## config.mk

```make
export PLATFORM = asap7
export DESIGN_NAME = glyph_blitter_flat
export DESIGN_NICKNAME = d
export VERILOG_FILES = /design/src/rtl/glyph_pkg.sv /design/src/rtl/glyph_blitter_if.sv /design/src/rtl/glyph_addr_gen.sv /design/src/rtl/glyph_blitter.sv /design/src/flat_wrapper.sv
export SDC_FILE = /design/constraint.sdc
export NUM_CORES = 2
export LEC_CHECK = 0
export ABC_AREA = 1
export BUFFER_PORTS_ARGS = -buffer_cell BUFx2_ASAP7_75t_R
export CORE_ASPECT_RATIO = 0.75
export CORE_UTILIZATION = 37
export CORNER = TC
export DETAILED_ROUTE_END_ITERATION = 6
export PLACE_DENSITY = 0.55
export SLEW_MARGIN = 20
export SYNTH_ARGS = -nofsm -noshare
export SYNTH_HDL_FRONTEND = slang
export SYNTH_SLANG_ARGS = --single-unit
```

## constraint.sdc

```tcl
# times in ps, capacitances in fF
create_clock -name clock -period 3450 [get_ports clock]
set_clock_uncertainty 20 [all_clocks]
set_input_delay 172.5 -clock clock [delete_from_list [all_inputs] [get_ports clock]]
set_output_delay 172.5 -clock clock [all_outputs]
set_load 0.5 [all_outputs]
```

## src/rtl/glyph_pkg.sv

```systemverilog
// Shared types and constants for the glyph blitter: FSM state encoding,
// default geometry, and the helpers that turn geometry into the derived
// text-grid limits and address line step.
package glyph_pkg;

    typedef enum logic [1:0] {
        ST_IDLE  = 2'd0,
        ST_FETCH = 2'd1,
        ST_DRAW  = 2'd2
    } state_t;

    localparam int unsigned DEF_SCREEN_W = 640;
    localparam int unsigned DEF_SCREEN_H = 480;
    localparam int unsigned DEF_CHAR_W   = 20;
    localparam int unsigned DEF_CHAR_H   = 30;
    localparam int unsigned DEF_ORIGIN_Y = 270;

    function automatic int unsigned max_cols(input int unsigned sw, input int unsigned cw);
        return sw / cw;
    endfunction

    function automatic int unsigned max_rows(input int unsigned sh, input int unsigned oy,
                                             input int unsigned ch);
        return (sh - oy) / ch;
    endfunction

    function automatic int unsigned line_step(input int unsigned sw, input int unsigned cw);
        return sw - cw + 1;
    endfunction

    localparam int unsigned MAX_COLS  = max_cols(DEF_SCREEN_W, DEF_CHAR_W);
    localparam int unsigned MAX_ROWS  = max_rows(DEF_SCREEN_H, DEF_ORIGIN_Y, DEF_CHAR_H);
    localparam int unsigned CELL_PIX  = DEF_CHAR_W * DEF_CHAR_H;
    localparam int unsigned LINE_STEP = line_step(DEF_SCREEN_W, DEF_CHAR_W);

endpackage

```

## src/rtl/glyph_blitter_if.sv

```systemverilog
// Request, glyph ROM and framebuffer write signals of the glyph blitter.
// master = front end / ROM / framebuffer side, slave = the blitter.
interface glyph_blitter_if #(
    parameter int unsigned ADDR_W     = 19,
    parameter int unsigned COLOR_W    = 3,
    parameter int unsigned CODE_W     = 8,
    parameter int unsigned GLYPH_BITS = 600
);
    logic                  req_valid;
    logic                  req_ready;
    logic [7:0]            req_row;
    logic [7:0]            req_col;
    logic [CODE_W-1:0]     req_char;
    logic [COLOR_W-1:0]    req_fg;
    logic [COLOR_W-1:0]    req_bg;
    logic                  req_clear;
    logic                  req_err;
    logic                  done;
    logic [CODE_W-1:0]     glyph_addr;
    logic [GLYPH_BITS-1:0] glyph_bits;
    logic [ADDR_W-1:0]     mem_waddr;
    logic [COLOR_W-1:0]    mem_wdata;
    logic                  mem_wenable;

    modport master (
        output req_valid, req_row, req_col, req_char, req_fg, req_bg, req_clear, glyph_bits,
        input  req_ready, req_err, done, glyph_addr, mem_waddr, mem_wdata, mem_wenable
    );

    modport slave (
        input  req_valid, req_row, req_col, req_char, req_fg, req_bg, req_clear, glyph_bits,
        output req_ready, req_err, done, glyph_addr, mem_waddr, mem_wdata, mem_wenable
    );
endinterface

```

## src/rtl/glyph_addr_gen.sv

```systemverilog
// Cell address generator: loads the cell base address, then walks the cell
// in raster order one pixel per step, flagging the final pixel of the cell.
module glyph_addr_gen import glyph_pkg::*; #(
    parameter int unsigned ADDR_W   = 19,
    parameter int unsigned SCREEN_W = DEF_SCREEN_W,
    parameter int unsigned CHAR_W   = DEF_CHAR_W,
    parameter int unsigned CHAR_H   = DEF_CHAR_H
) (
    input  logic              clk_i,
    input  logic              rst_i,
    input  logic              load_i,
    input  logic [ADDR_W-1:0] base_i,
    input  logic              step_i,
    output logic [ADDR_W-1:0] addr_o,
    output logic              cell_end_o
);
    localparam int unsigned XW = (CHAR_W > 1) ? $clog2(CHAR_W) : 1;
    localparam int unsigned YW = (CHAR_H > 1) ? $clog2(CHAR_H) : 1;
    localparam logic [ADDR_W-1:0] STEP_LINE = ADDR_W'(line_step(SCREEN_W, CHAR_W));

    logic [XW-1:0]     x_q;
    logic [YW-1:0]     y_q;
    logic [ADDR_W-1:0] addr_q;
    logic              line_end;

    assign line_end   = (x_q == XW'(CHAR_W - 1));
    assign cell_end_o = line_end && (y_q == YW'(CHAR_H - 1));
    assign addr_o     = addr_q;

    // Position/address register: +1 within a line, jump to next line start at line end.
    always_ff @(posedge clk_i or posedge rst_i) begin
        if (rst_i) begin
            x_q    <= '0;
            y_q    <= '0;
            addr_q <= '0;
        end else if (load_i) begin
            x_q    <= '0;
            y_q    <= '0;
            addr_q <= base_i;
        end else if (step_i) begin
            if (line_end) begin
                x_q    <= '0;
                y_q    <= y_q + 1'b1;
                addr_q <= addr_q + STEP_LINE;
            end else begin
                x_q    <= x_q + 1'b1;
                addr_q <= addr_q + 1'b1;
            end
        end
    end
endmodule

```

## src/rtl/glyph_blitter.sv

```systemverilog
// Glyph blitter: accepts one character-cell request, fetches its bitmap from
// the external glyph ROM and writes the cell into the framebuffer one pixel
// per clock. Optional macro TRANSPARENT_BG_EN: clear glyph bits are skipped
// (no write strobe) unless the request is a clear-cell fill.
module glyph_blitter import glyph_pkg::*; #(
    parameter int unsigned SCREEN_W = DEF_SCREEN_W,
    parameter int unsigned SCREEN_H = DEF_SCREEN_H,
    parameter int unsigned CHAR_W   = DEF_CHAR_W,
    parameter int unsigned CHAR_H   = DEF_CHAR_H,
    parameter int unsigned ORIGIN_Y = DEF_ORIGIN_Y,
    parameter int unsigned ADDR_W   = 19,
    parameter int unsigned COLOR_W  = 3,
    parameter int unsigned CODE_W   = 8
) (
    input  logic           clock,
    input  logic           reset,
    glyph_blitter_if.slave bus
);
    localparam int unsigned PIX = CHAR_W * CHAR_H;
    localparam int unsigned BW  = ADDR_W + 4;
    localparam logic [7:0] MAX_COLS_C = 8'(max_cols(SCREEN_W, CHAR_W));
    localparam logic [7:0] MAX_ROWS_C = 8'(max_rows(SCREEN_H, ORIGIN_Y, CHAR_H));

    state_t             state_q, state_d;
    logic               cap_q;
    logic               err_q, err_d;
    logic               done_q, done_d;
    logic [CODE_W-1:0]  glyph_addr_q;
    logic [7:0]         row_q, col_q;
    logic [COLOR_W-1:0] fg_q, bg_q;
    logic               clear_q;
    logic [PIX-1:0]     shift_q;

    logic               accept, in_range;
    logic               load, step, draw_pix, cell_end;
    logic [ADDR_W-1:0]  base, addr;

    assign accept   = bus.req_valid && (state_q == ST_IDLE);
    assign in_range = (bus.req_col < MAX_COLS_C) && (bus.req_row < MAX_ROWS_C);
    assign base     = ADDR_W'((BW'(ORIGIN_Y) + BW'(row_q) * BW'(CHAR_H)) * BW'(SCREEN_W)
                              + BW'(col_q) * BW'(CHAR_W));

    glyph_addr_gen #(
        .ADDR_W  (ADDR_W),
        .SCREEN_W(SCREEN_W),
        .CHAR_W  (CHAR_W),
        .CHAR_H  (CHAR_H)
    ) u_addr_gen (
        .clk_i     (clock),
        .rst_i     (reset),
        .load_i    (load),
        .base_i    (base),
        .step_i    (step),
        .addr_o    (addr),
        .cell_end_o(cell_end)
    );

    // State register.
    always_ff @(posedge clock or posedge reset) begin
        if (reset) state_q <= ST_IDLE;
        else       state_q <= state_d;
    end

    // Next state and per-cycle controls; the first DRAW cycle waits for ROM capture.
    always_comb begin
        state_d  = state_q;
        load     = 1'b0;
        step     = 1'b0;
        draw_pix = 1'b0;
        err_d    = 1'b0;
        done_d   = 1'b0;
        case (state_q)
            ST_IDLE: begin
                if (accept) begin
                    if (in_range) state_d = ST_FETCH;
                    else          err_d   = 1'b1;
                end
            end
            ST_FETCH: begin
                load    = 1'b1;
                state_d = ST_DRAW;
            end
            ST_DRAW: begin
                if (!cap_q) begin
                    draw_pix = 1'b1;
                    step     = 1'b1;
                    if (cell_end) begin
                        done_d  = 1'b1;
                        state_d = ST_IDLE;
                    end
                end
            end
            default: state_d = ST_IDLE;
        endcase
    end

    // Request latch, glyph shift register and pulse outputs.
    always_ff @(posedge clock or posedge reset) begin
        if (reset) begin
            cap_q        <= 1'b0;
            err_q        <= 1'b0;
            done_q       <= 1'b0;
            glyph_addr_q <= '0;
            row_q        <= '0;
            col_q        <= '0;
            fg_q         <= '0;
            bg_q         <= '0;
            clear_q      <= 1'b0;
            shift_q      <= '0;
        end else begin
            cap_q  <= load;
            err_q  <= err_d;
            done_q <= done_d;
            if (accept) begin
                glyph_addr_q <= bus.req_char;
                row_q        <= bus.req_row;
                col_q        <= bus.req_col;
                fg_q         <= bus.req_fg;
                bg_q         <= bus.req_bg;
                clear_q      <= bus.req_clear;
            end
            if (cap_q)     shift_q <= bus.glyph_bits;
            else if (step) shift_q <= shift_q >> 1;
        end
    end

    assign bus.req_ready  = (state_q == ST_IDLE);
    assign bus.req_err    = err_q;
    assign bus.done       = done_q;
    assign bus.glyph_addr = glyph_addr_q;
    assign bus.mem_waddr  = addr;
    assign bus.mem_wdata  = (clear_q || !shift_q[0]) ? bg_q : fg_q;
`ifdef TRANSPARENT_BG_EN
    assign bus.mem_wenable = draw_pix && (clear_q || shift_q[0]);
`else
    assign bus.mem_wenable = draw_pix;
`endif
endmodule
```

## src/flat_wrapper.sv

```systemverilog
// flat-port wrapper written by rule: the top's interface ports become plain ports
module glyph_blitter_flat import glyph_pkg::*;
#(
    parameter int unsigned SCREEN_W = DEF_SCREEN_W,
    parameter int unsigned SCREEN_H = DEF_SCREEN_H,
    parameter int unsigned CHAR_W   = DEF_CHAR_W,
    parameter int unsigned CHAR_H   = DEF_CHAR_H,
    parameter int unsigned ORIGIN_Y = DEF_ORIGIN_Y,
    parameter int unsigned ADDR_W   = 19,
    parameter int unsigned COLOR_W  = 3,
    parameter int unsigned CODE_W   = 8
)
  (clock, reset, bus_req_valid, bus_req_row, bus_req_col, bus_req_char, bus_req_fg, bus_req_bg, bus_req_clear, bus_glyph_bits, bus_req_ready, bus_req_err, bus_done, bus_glyph_addr, bus_mem_waddr, bus_mem_wdata, bus_mem_wenable);
  glyph_blitter_if #(.ADDR_W(ADDR_W), .COLOR_W(COLOR_W), .CODE_W(CODE_W)) bus_i ();
  input  logic clock;
  input  logic reset;
  input wire logic [$bits(bus_i.req_valid)-1:0] bus_req_valid;
  input wire logic [$bits(bus_i.req_row)-1:0] bus_req_row;
  input wire logic [$bits(bus_i.req_col)-1:0] bus_req_col;
  input wire logic [$bits(bus_i.req_char)-1:0] bus_req_char;
  input wire logic [$bits(bus_i.req_fg)-1:0] bus_req_fg;
  input wire logic [$bits(bus_i.req_bg)-1:0] bus_req_bg;
  input wire logic [$bits(bus_i.req_clear)-1:0] bus_req_clear;
  input wire logic [$bits(bus_i.glyph_bits)-1:0] bus_glyph_bits;
  output wire logic [$bits(bus_i.req_ready)-1:0] bus_req_ready;
  output wire logic [$bits(bus_i.req_err)-1:0] bus_req_err;
  output wire logic [$bits(bus_i.done)-1:0] bus_done;
  output wire logic [$bits(bus_i.glyph_addr)-1:0] bus_glyph_addr;
  output wire logic [$bits(bus_i.mem_waddr)-1:0] bus_mem_waddr;
  output wire logic [$bits(bus_i.mem_wdata)-1:0] bus_mem_wdata;
  output wire logic [$bits(bus_i.mem_wenable)-1:0] bus_mem_wenable;
  assign bus_i.req_valid = bus_req_valid;
  assign bus_i.req_row = bus_req_row;
  assign bus_i.req_col = bus_req_col;
  assign bus_i.req_char = bus_req_char;
  assign bus_i.req_fg = bus_req_fg;
  assign bus_i.req_bg = bus_req_bg;
  assign bus_i.req_clear = bus_req_clear;
  assign bus_i.glyph_bits = bus_glyph_bits;
  assign bus_req_ready = bus_i.req_ready;
  assign bus_req_err = bus_i.req_err;
  assign bus_done = bus_i.done;
  assign bus_glyph_addr = bus_i.glyph_addr;
  assign bus_mem_waddr = bus_i.mem_waddr;
  assign bus_mem_wdata = bus_i.mem_wdata;
  assign bus_mem_wenable = bus_i.mem_wenable;
  glyph_blitter #(.SCREEN_W(SCREEN_W), .SCREEN_H(SCREEN_H), .CHAR_W(CHAR_W), .CHAR_H(CHAR_H), .ORIGIN_Y(ORIGIN_Y), .ADDR_W(ADDR_W), .COLOR_W(COLOR_W), .CODE_W(CODE_W)) u_core (.clock(clock), .reset(reset), .bus(bus_i));
endmodule
```

## asap7_excerpts/config.mk

```make
# Some lines of asap7/config.mk
# A value set with ?= is a default, which the design's own settings replace.
export DONT_USE_CELLS          = *x1p*_ASAP7* *xp*_ASAP7*
export DONT_USE_CELLS          += SDF* ICG*
export IO_PLACER_H             ?= M4
export IO_PLACER_V             ?= M5
export PLACE_DENSITY ?= 0.60
export MIN_ROUTING_LAYER       ?= M2
export MIN_CLK_ROUTING_LAYER   ?= M4
export MAX_ROUTING_LAYER       ?= M7
```

## asap7_excerpts/tech.lef

```lef
# Some lines of asap7/lef/asap7_tech_1x_201209.lef
LAYER M2
  TYPE ROUTING ;
  DIRECTION HORIZONTAL ;
  WIDTH 0.018 ;
  PITCH 0.045 0.036 ;
END M2
LAYER M3
  TYPE ROUTING ;
  DIRECTION VERTICAL ;
  PITCH 0.036 ;
  WIDTH 0.018 ;
END M3
LAYER M4
  TYPE ROUTING ;
  DIRECTION HORIZONTAL ;
  PITCH 0.048 ;
  WIDTH 0.024 ;
END M4
LAYER M5
  TYPE ROUTING ;
  DIRECTION VERTICAL ;
  PITCH 0.048 ;
  WIDTH 0.024 ;
END M5
LAYER M6
  TYPE ROUTING ;
  DIRECTION HORIZONTAL ;
  PITCH 0.064 ;
  WIDTH 0.032 ;
END M6
LAYER M7
  TYPE ROUTING ;
  DIRECTION VERTICAL ;
  PITCH 0.064 ;
  WIDTH 0.032 ;
  TYPE ROUTING ;
  DIRECTION VERTICAL ;
END M7
# Some lines of asap7/lef/asap7sc7p5t_28_R_1x_220121a.lef
SITE asap7sc7p5t
  CLASS CORE ;
  SIZE 0.054 BY 0.270 ;
END asap7sc7p5t
```

## asap7_excerpts/setRC.tcl

```tcl
# Some lines of asap7/setRC.tcl
# Resistance in kohm and capacitance in fF, per um of wire. Final timing uses extracted values instead.
set_layer_rc -layer M2 -resistance 4.62311E-02 -capacitance 1.84542E-01
set_layer_rc -layer M3 -resistance 3.63251E-02 -capacitance 1.53955E-01
set_layer_rc -layer M4 -resistance 2.03083E-02 -capacitance 1.89434E-01
set_layer_rc -layer M5 -resistance 1.93005E-02 -capacitance 1.71593E-01
set_layer_rc -layer M6 -resistance 1.18619E-02 -capacitance 1.76146E-01
set_layer_rc -layer M7 -resistance 1.25311E-02 -capacitance 1.47030E-01
set_wire_rc -signal -resistance 3.23151E-02 -capacitance 1.73323E-01
set_wire_rc -clock -resistance 5.13971E-02 -capacitance 1.44549E-01
```

## asap7_excerpts/cells.lib

```liberty
/* Parts of the Liberty data used for synthesis and timing (excerpt, values as in the source).
   Cells: for some kinds of gate, the type with the most instances after synthesis. Some cells of
   the worst setup path after layout are included. Delay tables are given for some arcs of that
   path, cut to the rows and columns near its slews and loads. Of an arc's conditions, only those
   that set its delay on the path are kept. The other tables are samples, cut to their first index
   points. All files have the units and conditions of the first. Other cells, attributes and tables
   are omitted. */
/* asap7/lib/NLDM/asap7sc7p5t_AO_RVT_TT_nldm_211120.lib.gz */
library (asap7sc7p5t_AO_RVT_TT_nldm_211120) {
  delay_model : table_lookup;
  capacitive_load_unit (1,ff);
  leakage_power_unit : "1pW";
  time_unit : "1ps";
  voltage_unit : "1V";
  nom_temperature : 25;
  nom_voltage : 0.7;
  operating_conditions (PVT_0P7V_25C) {
    process : 1;
    temperature : 25;
    voltage : 0.7;
  }
  cell (AO21x1_ASAP7_75t_R) {
    area : 0.08748;
    leakage_power () {
      value : 121.333;
    }
    pin (Y) {
      direction : output;
      function : "(A1 * A2) + (B)";
    }
    pin (A1) {
      direction : input;
      capacitance : 0.556025;
    }
    pin (A2) {
      direction : input;
      capacitance : 0.57002;
    }
    pin (B) {
      direction : input;
      capacitance : 0.570737;
    }
  }
}
/* asap7/lib/NLDM/asap7sc7p5t_INVBUF_RVT_TT_nldm_220122.lib.gz */
library (asap7sc7p5t_INVBUF_RVT_TT_nldm_211120) {
  lu_table_template (delay_template_7x7_x1) {
    variable_1 : input_net_transition;
    variable_2 : total_output_net_capacitance;
  }
  cell (INVx2_ASAP7_75t_R) {
    area : 0.05832;
    pin (Y) {
      direction : output;
      function : "!A";
      timing () {
        related_pin : "A";
        timing_sense : negative_unate;
        timing_type : combinational;
        cell_rise (delay_template_7x7_x1) {
          index_1 ("80, 160");
          index_2 ("1.44, 2.88, 5.76");
          values ( \
            "20.0249, 27.2426, 38.1003", \
            "27.0267, 36.9854, 52.263" \
          );
        }
      }
    }
    pin (A) {
      direction : input;
      capacitance : 1.19281;
    }
  }
}
/* asap7/lib/NLDM/asap7sc7p5t_SEQ_RVT_TT_nldm_220123.lib */
library (asap7sc7p5t_SEQ_RVT_TT_nldm_220123) {
  lu_table_template (delay_template_7x7) {
    variable_1 : input_net_transition;
    variable_2 : total_output_net_capacitance;
  }
  power_lut_template (passive_power_template_7x1) {
    variable_1 : input_transition_time;
  }
  cell (DFFASRHQNx1_ASAP7_75t_R) {
    area : 0.37908;
    leakage_power () {
      value : 288.555;
    }
    pin (QN) {
      direction : output;
      function : "IQN";
      timing () {
        related_pin : "CLK";
        timing_sense : non_unate;
        timing_type : rising_edge;
        cell_fall (delay_template_7x7) {
          index_1 ("10, 20");
          index_2 ("2.88, 5.76, 11.52, 23.04");
          values ( \
            "68.9454, 82.3745, 103.994, 142.767", \
            "72.3062, 85.7377, 107.359, 146.133" \
          );
        }
      }
    }
    pin (CLK) {
      direction : input;
      capacitance : 0.462899;
      internal_power () {
        when : "(!D * !RESETN * !SETN * !QN)";
        rise_power (passive_power_template_7x1) {
          index_1 ("5, 10, 20");
          values ( \
            "0.267014, 0.264108, 0.259228" \
          );
        }
      }
    }
    pin (D) {
      direction : input;
      capacitance : 0.561679;
    }
    pin (RESETN) {
      direction : input;
      capacitance : 0.73979;
    }
    pin (SETN) {
      direction : input;
      capacitance : 1.07945;
    }
    ff (IQN,IQNN) {
      clear : "!SETN";
      clocked_on : "CLK";
      next_state : "!D";
      preset : "!RESETN";
    }
  }
}
/* asap7/lib/NLDM/asap7sc7p5t_SIMPLE_RVT_TT_nldm_211120.lib.gz */
library (asap7sc7p5t_SIMPLE_RVT_TT_nldm_211120) {
  lu_table_template (delay_template_7x7_x1) {
    variable_1 : input_net_transition;
    variable_2 : total_output_net_capacitance;
  }
  power_lut_template (power_template_7x7_x1) {
    variable_1 : input_transition_time;
    variable_2 : total_output_net_capacitance;
  }
  cell (FAx1_ASAP7_75t_R) {
    area : 0.20412;
    pin (CON) {
      direction : output;
      function : "(!A * !B) + (!A * !CI) + (!B * !CI)";
    }
    pin (SN) {
      direction : output;
      function : "(A * B * !CI) + (A * !B * CI) + (!A * B * CI) + (!A * !B * !CI)";
      timing () {
        related_pin : "CI";
        timing_sense : positive_unate;
        timing_type : combinational;
        when : "(A * !B)";
        cell_rise (delay_template_7x7_x1) {
          index_1 ("20, 40, 80");
          index_2 ("1.44, 2.88, 5.76");
          values ( \
            "51.8091, 77.2825, 128.524", \
            "57.8318, 83.7153, 134.337", \
            "67.8266, 96.0809, 147.543" \
          );
        }
      }
    }
    pin (A) {
      direction : input;
      capacitance : 1.82696;
    }
    pin (B) {
      direction : input;
      capacitance : 1.99671;
    }
    pin (CI) {
      direction : input;
      capacitance : 1.49446;
    }
  }
  cell (NAND2x1_ASAP7_75t_R) {
    area : 0.08748;
    pin (Y) {
      direction : output;
      function : "(!A) + (!B)";
      timing () {
        related_pin : "B";
        timing_sense : negative_unate;
        timing_type : combinational;
        cell_rise (delay_template_7x7_x1) {
          index_1 ("20, 40, 80");
          index_2 ("0.72, 1.44");
          values ( \
            "13.3084, 16.7799", \
            "17.7759, 22.5123", \
            "24.1527, 30.6965" \
          );
        }
      }
    }
    pin (A) {
      direction : input;
      capacitance : 0.990183;
    }
    pin (B) {
      direction : input;
      capacitance : 0.990331;
    }
  }
  cell (NOR2x1_ASAP7_75t_R) {
    area : 0.08748;
    leakage_power () {
      value : 82.0628;
    }
    pin (Y) {
      direction : output;
      function : "(!A * !B)";
      internal_power () {
        related_pin : "B";
        rise_power (power_template_7x7_x1) {
          index_1 ("5, 10");
          index_2 ("0.72, 1.44");
          values ( \
            "0.228081, 0.232551", \
            "0.22085, 0.227728" \
          );
        }
      }
    }
    pin (A) {
      direction : input;
      capacitance : 1.00136;
    }
    pin (B) {
      direction : input;
      capacitance : 1.01718;
    }
  }
}
```

==> Yosys cells after proc, flatten, opt, wreduce, memory -nomap -nowiden <==
Index checks and enable logic that the tools add are counted.
{ "classes": {"n_addsub": 6, "n_mul": 3, "n_div": 0, "n_lt_le_gt_ge": 2, "eq_ne": 8, "n_shift": 0, "n_mux": 26, "bitwise_logic": 0, "reduce_logical": 11} }
{ "ops": {"columns": ["operator", "n"], "rows": [
  ["$mux W600", 2],
  ["$mux W19", 3],
  ["$mux W5", 6],
  ["$mul A23 B3 Y12 const B", 1],
  ["$add A19 B1 Y19 const B", 1],
  ["$add A19 B10 Y19 const B", 1],
  ["$add A19 B13 Y19", 1],
  ["$add A9 B13 Y14 const A", 1],
  ["$mul A8 B4 Y12 const B", 1],
  ["$mul A8 B3 Y11 const B", 1],
  ["$add A5 B1 Y5 const B", 2],
  ["$eq A5 B5 Y1 const B", 2],
  ["$mux W1", 9],
  ["$lt A8 B3 Y1 const B", 1],
  ["$lt A8 B6 Y1 const B", 1],
  ["$mux W2", 4],
  ["$ne A2 B1 Y1 const B", 3],
  ["$pmux W2 S3", 1],
  ["$reduce_bool A2 Y1", 3],
  ["$reduce_and A4 Y1", 1],
  ["$logic_and A1 B1 Y1", 3],
  ["$mux W3", 1],
  ["$eq A2 B1 Y1 const B", 1],
  ["$eq A2 B2 Y1 const B", 1],
  ["5 further kinds", 5]
]} }
{ "totals": {"register_bits": 665, "latch_bits": 0, "ram_bits": 0, "rom_bits": 0, "wordCells": 70, "memories": 0} }

==> Longest topological paths before layout <==
{ "logic_depth": {"word_depth": 5, "mapped_depth": 26} }

==> Cells and area by module <==
A second synthesis with hierarchy kept.
{ "hier_totals": {"cells_unflattened": 3947, "area_unflattened_um2": 545.175} }
{ "modules_own_cells": {"columns": ["module", "instances", "cells_per_inst", "area_each_um2", "seq_area_each_um2"], "rows": [
  ["glyph_blitter", 1, 3692, 511.335, 241.095],
  ["glyph_addr_gen", 1, 255, 33.840, 10.993]
]} }

==> Least setup slack after synthesis <==
No wires, ideal clock.
{ "synth_path": {"kind": "register to register", "start": "register u_core.row_q[3]", "end": "register u_core.u_addr_gen.addr_q[17], in the netlist u_core.u_addr_gen.addr_o[17]", "setup_time_ps": 23.8, "arrival_time_ps": 797.9, "required_ps": 3406.2, "slack_ps": 2608.3, "path_stages_with_launch": 20, "path_buffers": 1, "period_less_slack_ps": 841.7, "path_cell_list": "DFFASRHQNx1 -> BUFx2 -> INVx1 -> FAx1 -> INVx1 -> FAx1 -> AOI211x1 -> INVx2 -> AOI21x1 -> NOR2x1 -> XNOR2x2 -> XOR2x2 -> FAx1 -> FAx1 -> AND3x1 -> INVx1 -> AOI21x1 -> OAI21x1 -> XOR2x2 -> AOI21x1"} }
{ "synth_between": {"elab_chain_len": 5} }
{ "synth_lines": {"columns": ["element", "line_no", "rtl"], "rows": [
  ["start, declared", "glyph_blitter.sv:29", "logic [7:0] row_q, col_q;"],
  ["start signal, assigned", "glyph_blitter.sv:116", "row_q <= bus.req_row;"],
  ["$mul A8 B4 Y12", "glyph_blitter.sv:40", "assign base = ADDR_W'((BW'(ORIGIN_Y) + BW'(row_q) * BW'(CHAR_H)) * BW'(SCREEN_W)"],
  ["$add A9 B13 Y14", "glyph_blitter.sv:40", null],
  ["$mul A23 B3 Y12", "glyph_blitter.sv:40", null],
  ["$add A19 B13 Y19", "glyph_blitter.sv:41", "+ BW'(col_q) * BW'(CHAR_W));"],
  ["$mux W19", "glyph_addr_gen.sv:36", "end else if (load_i) begin"],
  ["end signal, assigned", "glyph_addr_gen.sv:39", "addr_q <= base_i;"],
  ["end signal, assigned", "glyph_addr_gen.sv:44", "addr_q <= addr_q + STEP_LINE;"],
  ["end signal, assigned", "glyph_addr_gen.sv:47", "addr_q <= addr_q + 1'b1;"],
  ["end, declared", "glyph_addr_gen.sv:23", "logic [ADDR_W-1:0] addr_q;"]
]} }
Every way passes these cells.
A chain may end at the register's enable or synchronous reset.

==> Worst setup path in the final report <==
{ "layout_path": {"start": "register u_core.row_q[3]", "end": "register u_core.u_addr_gen.addr_q[18], in the netlist u_core.u_addr_gen.addr_o[18]"} }
The elaborated chain is that of the path after synthesis.

==> Use of the excerpt's cells after synthesis <==
{ "synth_cell_usage": {"columns": ["cell", "n", "total_area_um2"], "rows": [
  ["NOR2x1", 1273, 111.362],
  ["AO21x1", 1264, 110.575],
  ["DFFASRHQNx1", 665, 252.088],
  ["NAND2x1", 45, 3.937],
  ["FAx1", 22, 4.491],
  ["INVx2", 3, 0.175],
  ["other types (33)", 621, 52.780],
  ["total", 3893, 535.407]
]} }

==> Cell delays on the worst setup path of the routed design <==
Loads are pin plus wire capacitance. Wire resistance can move a delay away from a plain table lookup.
{ "layout_path_start": {"kind": "register to register", "launch_clock_arrival_ps": 88.3} }
{ "layout_arcs": {"columns": ["cell", "arc", "edges", "wire_delay_in_ps", "input_slew_ps", "load_cap_fF", "arc_delay_ps"], "rows": [
  ["DFFASRHQNx1", "CLK->QN", "rise->fall", 0.0, 16.1, 8.12, 92.5],
  ["INVx1", "A->Y", "fall->rise", 1.5, 75.4, 8.68, 64.1],
  ["FAx1", "CI->SN", "rise->fall", 1.0, 90.8, 0.65, 57.5],
  ["INVx1", "A->Y", "fall->rise", 0.0, 37.8, 1.52, 20.5],
  ["FAx1", "CI->SN", "rise->rise", 0.1, 23.4, 5.07, 116.7],
  ["AOI211x1", "A2->Y", "rise->fall", 0.3, 155.2, 5.14, 84.9],
  ["INVx2", "A->Y", "fall->rise", 0.4, 103.9, 2.21, 26.3],
  ["AOI21x1", "A1->Y", "rise->fall", 0.1, 31.7, 2.04, 19.6],
  ["NOR2x1", "B->Y", "fall->rise", 0.1, 22.8, 2.06, 19.0],
  ["XNOR2x2", "B->Y", "rise->fall", 0.1, 26.4, 5.16, 47.5],
  ["XOR2x2", "A->Y", "fall->fall", 0.2, 25.6, 2.06, 34.1],
  ["FAx1", "B->CON", "fall->rise", 0.1, 15.6, 2.35, 36.8],
  ["FAx1", "CI->CON", "rise->fall", 0.2, 60.4, 3.39, 47.2],
  ["FAx1", "CON->SN", "fall->rise", 0.0, 61.8, 1.81, 35.1],
  ["AND3x1", "C->Y", "rise->rise", 0.1, 65.2, 2.73, 41.5],
  ["INVx1", "A->Y", "rise->fall", 0.1, 31.3, 1.81, 17.4],
  ["AOI21x1", "B->Y", "fall->rise", 0.2, 20.0, 3.00, 23.9],
  ["OAI21x1", "B->Y", "rise->fall", 0.3, 34.6, 3.29, 24.7],
  ["NOR2x1", "A->Y", "fall->rise", 0.5, 30.5, 1.16, 17.3],
  ["AOI21x1", "A1->Y", "rise->fall", 0.1, 17.4, 1.11, 12.9],
  ["NAND2x1", "B->Y", "fall->rise", 0.1, 37.4, 1.08, 19.4],
  ["AOI21x1", "A2->Y", "rise->fall", 0.1, 20.6, 0.62, 10.7]
]} }
{ "layout_path_end": {"arrival_time_ps": 963.9, "required_ps": 3512.2, "slack_ps": 2548.3} }

==> results.json <==
{
  "power.density_mw_per_mm2": 840,
  "grt.total_usage": 0.0914,
  "ant_nets": 0,
  "synth_top_area_frac": 0.471,
  "clk_pin_slew_worst_paths_ps": 16,
  "dieArea_mm2": 0.00160,
  "cts_max_path_buffers": 3,
  "hold_violations": 0,
  "dr_total_vias": 36807,
  "core_area_mm2": 0.00143,
  "slowest_stage": "FAx1",
  "worstPathRequired_ps": 3512,
  "rr_worst_depth": 20,
  "cts_setup_buffers": 0,
  "cts_tree": "done",
  "cts_max_level": 2,
  "fin_cells": 5361,
  "firstDrtPassIters": 4,
  "seq_area_frac_synth": 0.471,
  "clock-root-buffer": "BUFx16f",
  "async_reset_ff_frac": 1.00,
  "vias_per_cell": 6.87,
  "worst_setup_path_end_kind": "flip-flop",
  "num_antenna_cells": 0,
  "syn-cell-area_um2": 535,
  "start_util": 0.374,
  "numCtsBuffers": 39,
  "period_needed_ps": 902,
  "power.total_uw": 532,
  "cap_violations": 0,
  "busiest_layer": "M2",
  "path_class": "reg -> reg",
  "fin_hold_ws_ps": 39.1,
  "worst_slack_ps": 2548,
  "fp.dieH_um": 34.9,
  "dp_cells": 5276,
  "ir_drop_uv": 632,
  "use_m2": 0.205,
  "post-route-cell-area_um2": 633,
  "rsz0062_at_grt": "no",
  "yosys-top-cells-count": "NOR2x1, AO21x1, DFFASRHQNx1",
  "min_from": "u_core.u_addr_gen.addr_o[14]$_DFFE_PP0P_",
  "finalNetCount": 5684,
  "status": "completed",
  "setup_viol_count_final": 0,
  "synth_area_leaders": "DFFASRHQNx1, NOR2x1, AO21x1",
  "ys_types": 39,
  "maxSlewViolCount": 0,
  "cts_sinks": 665,
  "drt-wirelength-per-cell_um": 2.33,
  "crit_chain": "INVx1, FAx1, INVx1, FAx1, AOI211x1, INVx2, AOI21x1, NOR2x1, XNOR2x2, XOR2x2, FAx1, FAx1, AND3x1, INVx1, AOI21x1, OAI21x1, NOR2x1, AOI21x1, NAND2x1, AOI21x1",
  "drt_iter0_drc": 1108,
  "routabilityCongestion": 0.562,
  "startpoint_type": "flip-flop",
  "syn2layout_area_growth_pct": 18.2,
  "min_delay_worst_endpoint": "u_core.u_addr_gen.addr_o[14]$_DFFE_PP0P_",
  "drive_gt1_frac": 0.175,
  "cts_hold_buf": 0,
  "finalSetupTns_ps": 0,
  "slowest_delay_ps": 117,
  "reg2reg_to": "u_core.u_addr_gen.addr_o[18]$_DFFE_PP0P_",
  "synth_most_common_cell": "NOR2x1",
  "min_path_cells": 1,
  "overflow": 0,
  "ios": 668,
  "tightestPinTransition_ps": 274,
  "dpl.hpwl_mm": 8.88,
  "worst_path_dominant_cell_family": "adder cells",
  "dp_slack_ps": 2542,
  "synth_flop_cell": "DFFASRHQNx1",
  "first_global_vias": 33042,
  "grt_pass1_wl_mm": 18.8,
  "cp.arrival_ps": 964,
  "synth-seq-cells": 665,
  "synth_cells": 3893,
  "grt_max_degree": 159,
  "hold_path.class": "reg -> reg",
  "dr_wl_m4_mm": 1.09,
  "yosys.area.top_type": "DFFASRHQNx1",
  "drc": 0,
  "wl_mm": 12.5,
  "placed_area_um2": 605,
  "clock_latency_ps": 92,
  "rows": 121,
  "finalCritPeriodShare": 0.261,
  "r2r_slack_ps": 2548,
  "path_buf_inv": 4,
  "grtUsagem4": 0.0326,
  "fmax_mhz": 1110,
  "portBuffers": 667,
  "use_m3": 0.154,
  "post-route-util": 0.442,
  "synth_area_per_cell_um2": 0.138,
  "yosysWarnings": 1,
  "drt-m2-wl_mm": 4.73,
  "slew_headroom": 0.145,
  "cp_max_fo": 7,
  "crit-reg2reg-launch": "u_core.row_q[3]$_DFFE_PP0P_",
  "wl_m3_mm": 5.09,
  "cts_resized": 0,
  "p_leak_nw": 512,
  "die_w_um": 45.9
}
worst max-delay path by stage:
stage / from / to / slack (ps) / cells past startpoint
after floorplan: reset / u_core.bg_q[0]$_DFFE_PP0P_ / 1395 / 1
after global placement: u_core.row_q[3]$_DFFE_PP0P_ / u_core.u_addr_gen.addr_o[18]$_DFFE_PP0P_ / 2541 / 20
after detailed placement: u_core.row_q[3]$_DFFE_PP0P_ / u_core.u_addr_gen.addr_o[18]$_DFFE_PP0P_ / 2542 / 20
after CTS: u_core.row_q[3]$_DFFE_PP0P_ / u_core.u_addr_gen.addr_o[18]$_DFFE_PP0P_ / 2538 / 20
after global routing: u_core.row_q[3]$_DFFE_PP0P_ / u_core.u_addr_gen.addr_o[18]$_DFFE_PP0P_ / 2486 / 20
final: u_core.row_q[3]$_DFFE_PP0P_ / u_core.u_addr_gen.addr_o[18]$_DFFE_PP0P_ / 2548 / 20
worst reg2reg max path, delay by kind of cell (launching register included):
kind                       cells  stage delay [ps]
and+or+nand+nor                4               98
AOI/OAI and AO/OA              6              178
buffers and inverters          4              130
adders and majority gates      4              295
xor gates and xnor gates       2               82
DFF                            1               93
logic make-up after synthesis:
group | Yosys count | synth area share
AOI/OAI and AO/OA | 1366 | 0.229
xor gates and xnor gates | 40 | 0.0121
adders and majority gates | 22 | 0.00839
buffers and inverters | 406 | 0.0496
DFF | 665 | 0.471
other | 1 | 0.0000817
and+or+nand+nor | 1393 | 0.230
cell usage in the layout (no fill, tap or decap), types with 11 or more instances in the layout:
| master | netlist | routed |
|---|---|---|
| NOR2x1 | 1273 | 1273 |
| AO21x1 | 1264 | 1263 |
| BUFx2 | 281 | 671 |
| DFFASRHQNx1 | 665 | 665 |
| TIEHIx1 | 1 | 665 |
| INVx1 | 115 | 113 |
| BUFx24 | 0 | 49 |
| NAND2x1 | 45 | 45 |
| AOI21x1 | 36 | 36 |
| XOR2x2 | 31 | 31 |
| OAI21x1 | 31 | 31 |
| AND2x2 | 23 | 23 |
| FAx1 | 22 | 22 |
| AND3x1 | 21 | 21 |
| BUFx3 | 1 | 15 |
| BUFx6f | 1 | 14 |
| BUFx10 | 0 | 13 |
| OA211x2 | 11 | 11 |
layer usage:
| metal | part of all wire | up-vias |
|---|---|---|
| M1 | - | 14311 |
| M2 | 0.38 | 20255 |
| M3 | 0.41 | 1576 |
| M4 | 0.087 | 651 |
| M5 | 0.13 | 14 |
| M6 | 0.000080 | 0 |
| M7 | 0 | - |
sequential cells by signal, summed over array words and instances, names as in the netlist:
register                  flops
u_core.bg_q                   3
u_core.bus.done               1
u_core.bus.glyph_addr         8
u_core.bus.req_err            1
u_core.cap_q                  1
u_core.clear_q                1
u_core.col_q                  8
u_core.fg_q                   3
u_core.row_q                  8
u_core.shift_q              600
u_core.state_q                2
u_core.u_addr_gen.addr_o     19
u_core.u_addr_gen.x_q         5
u_core.u_addr_gen.y_q         5
report_power, final:
part           switching [mW]  internal [mW]  leakage, nW  total, mW
logic                   0.108         0.0700          385      0.178
registers             0.00450          0.133         94.5      0.137
clock network          0.0875          0.129         33.3      0.216
total                   0.200          0.332          512      0.532
cell type report:
type	instances	area, um2
flip-flops and latches	665	252
repair buffers	715	59.1
multi-input cells	2821	257
fillers	7433	799
clock buffers	56	19.5
clock inverters	15	2.07
tie cells	665	29.1
inverters	121	5.54
well taps	303	8.84
Power figures use the tool's default switching activity.
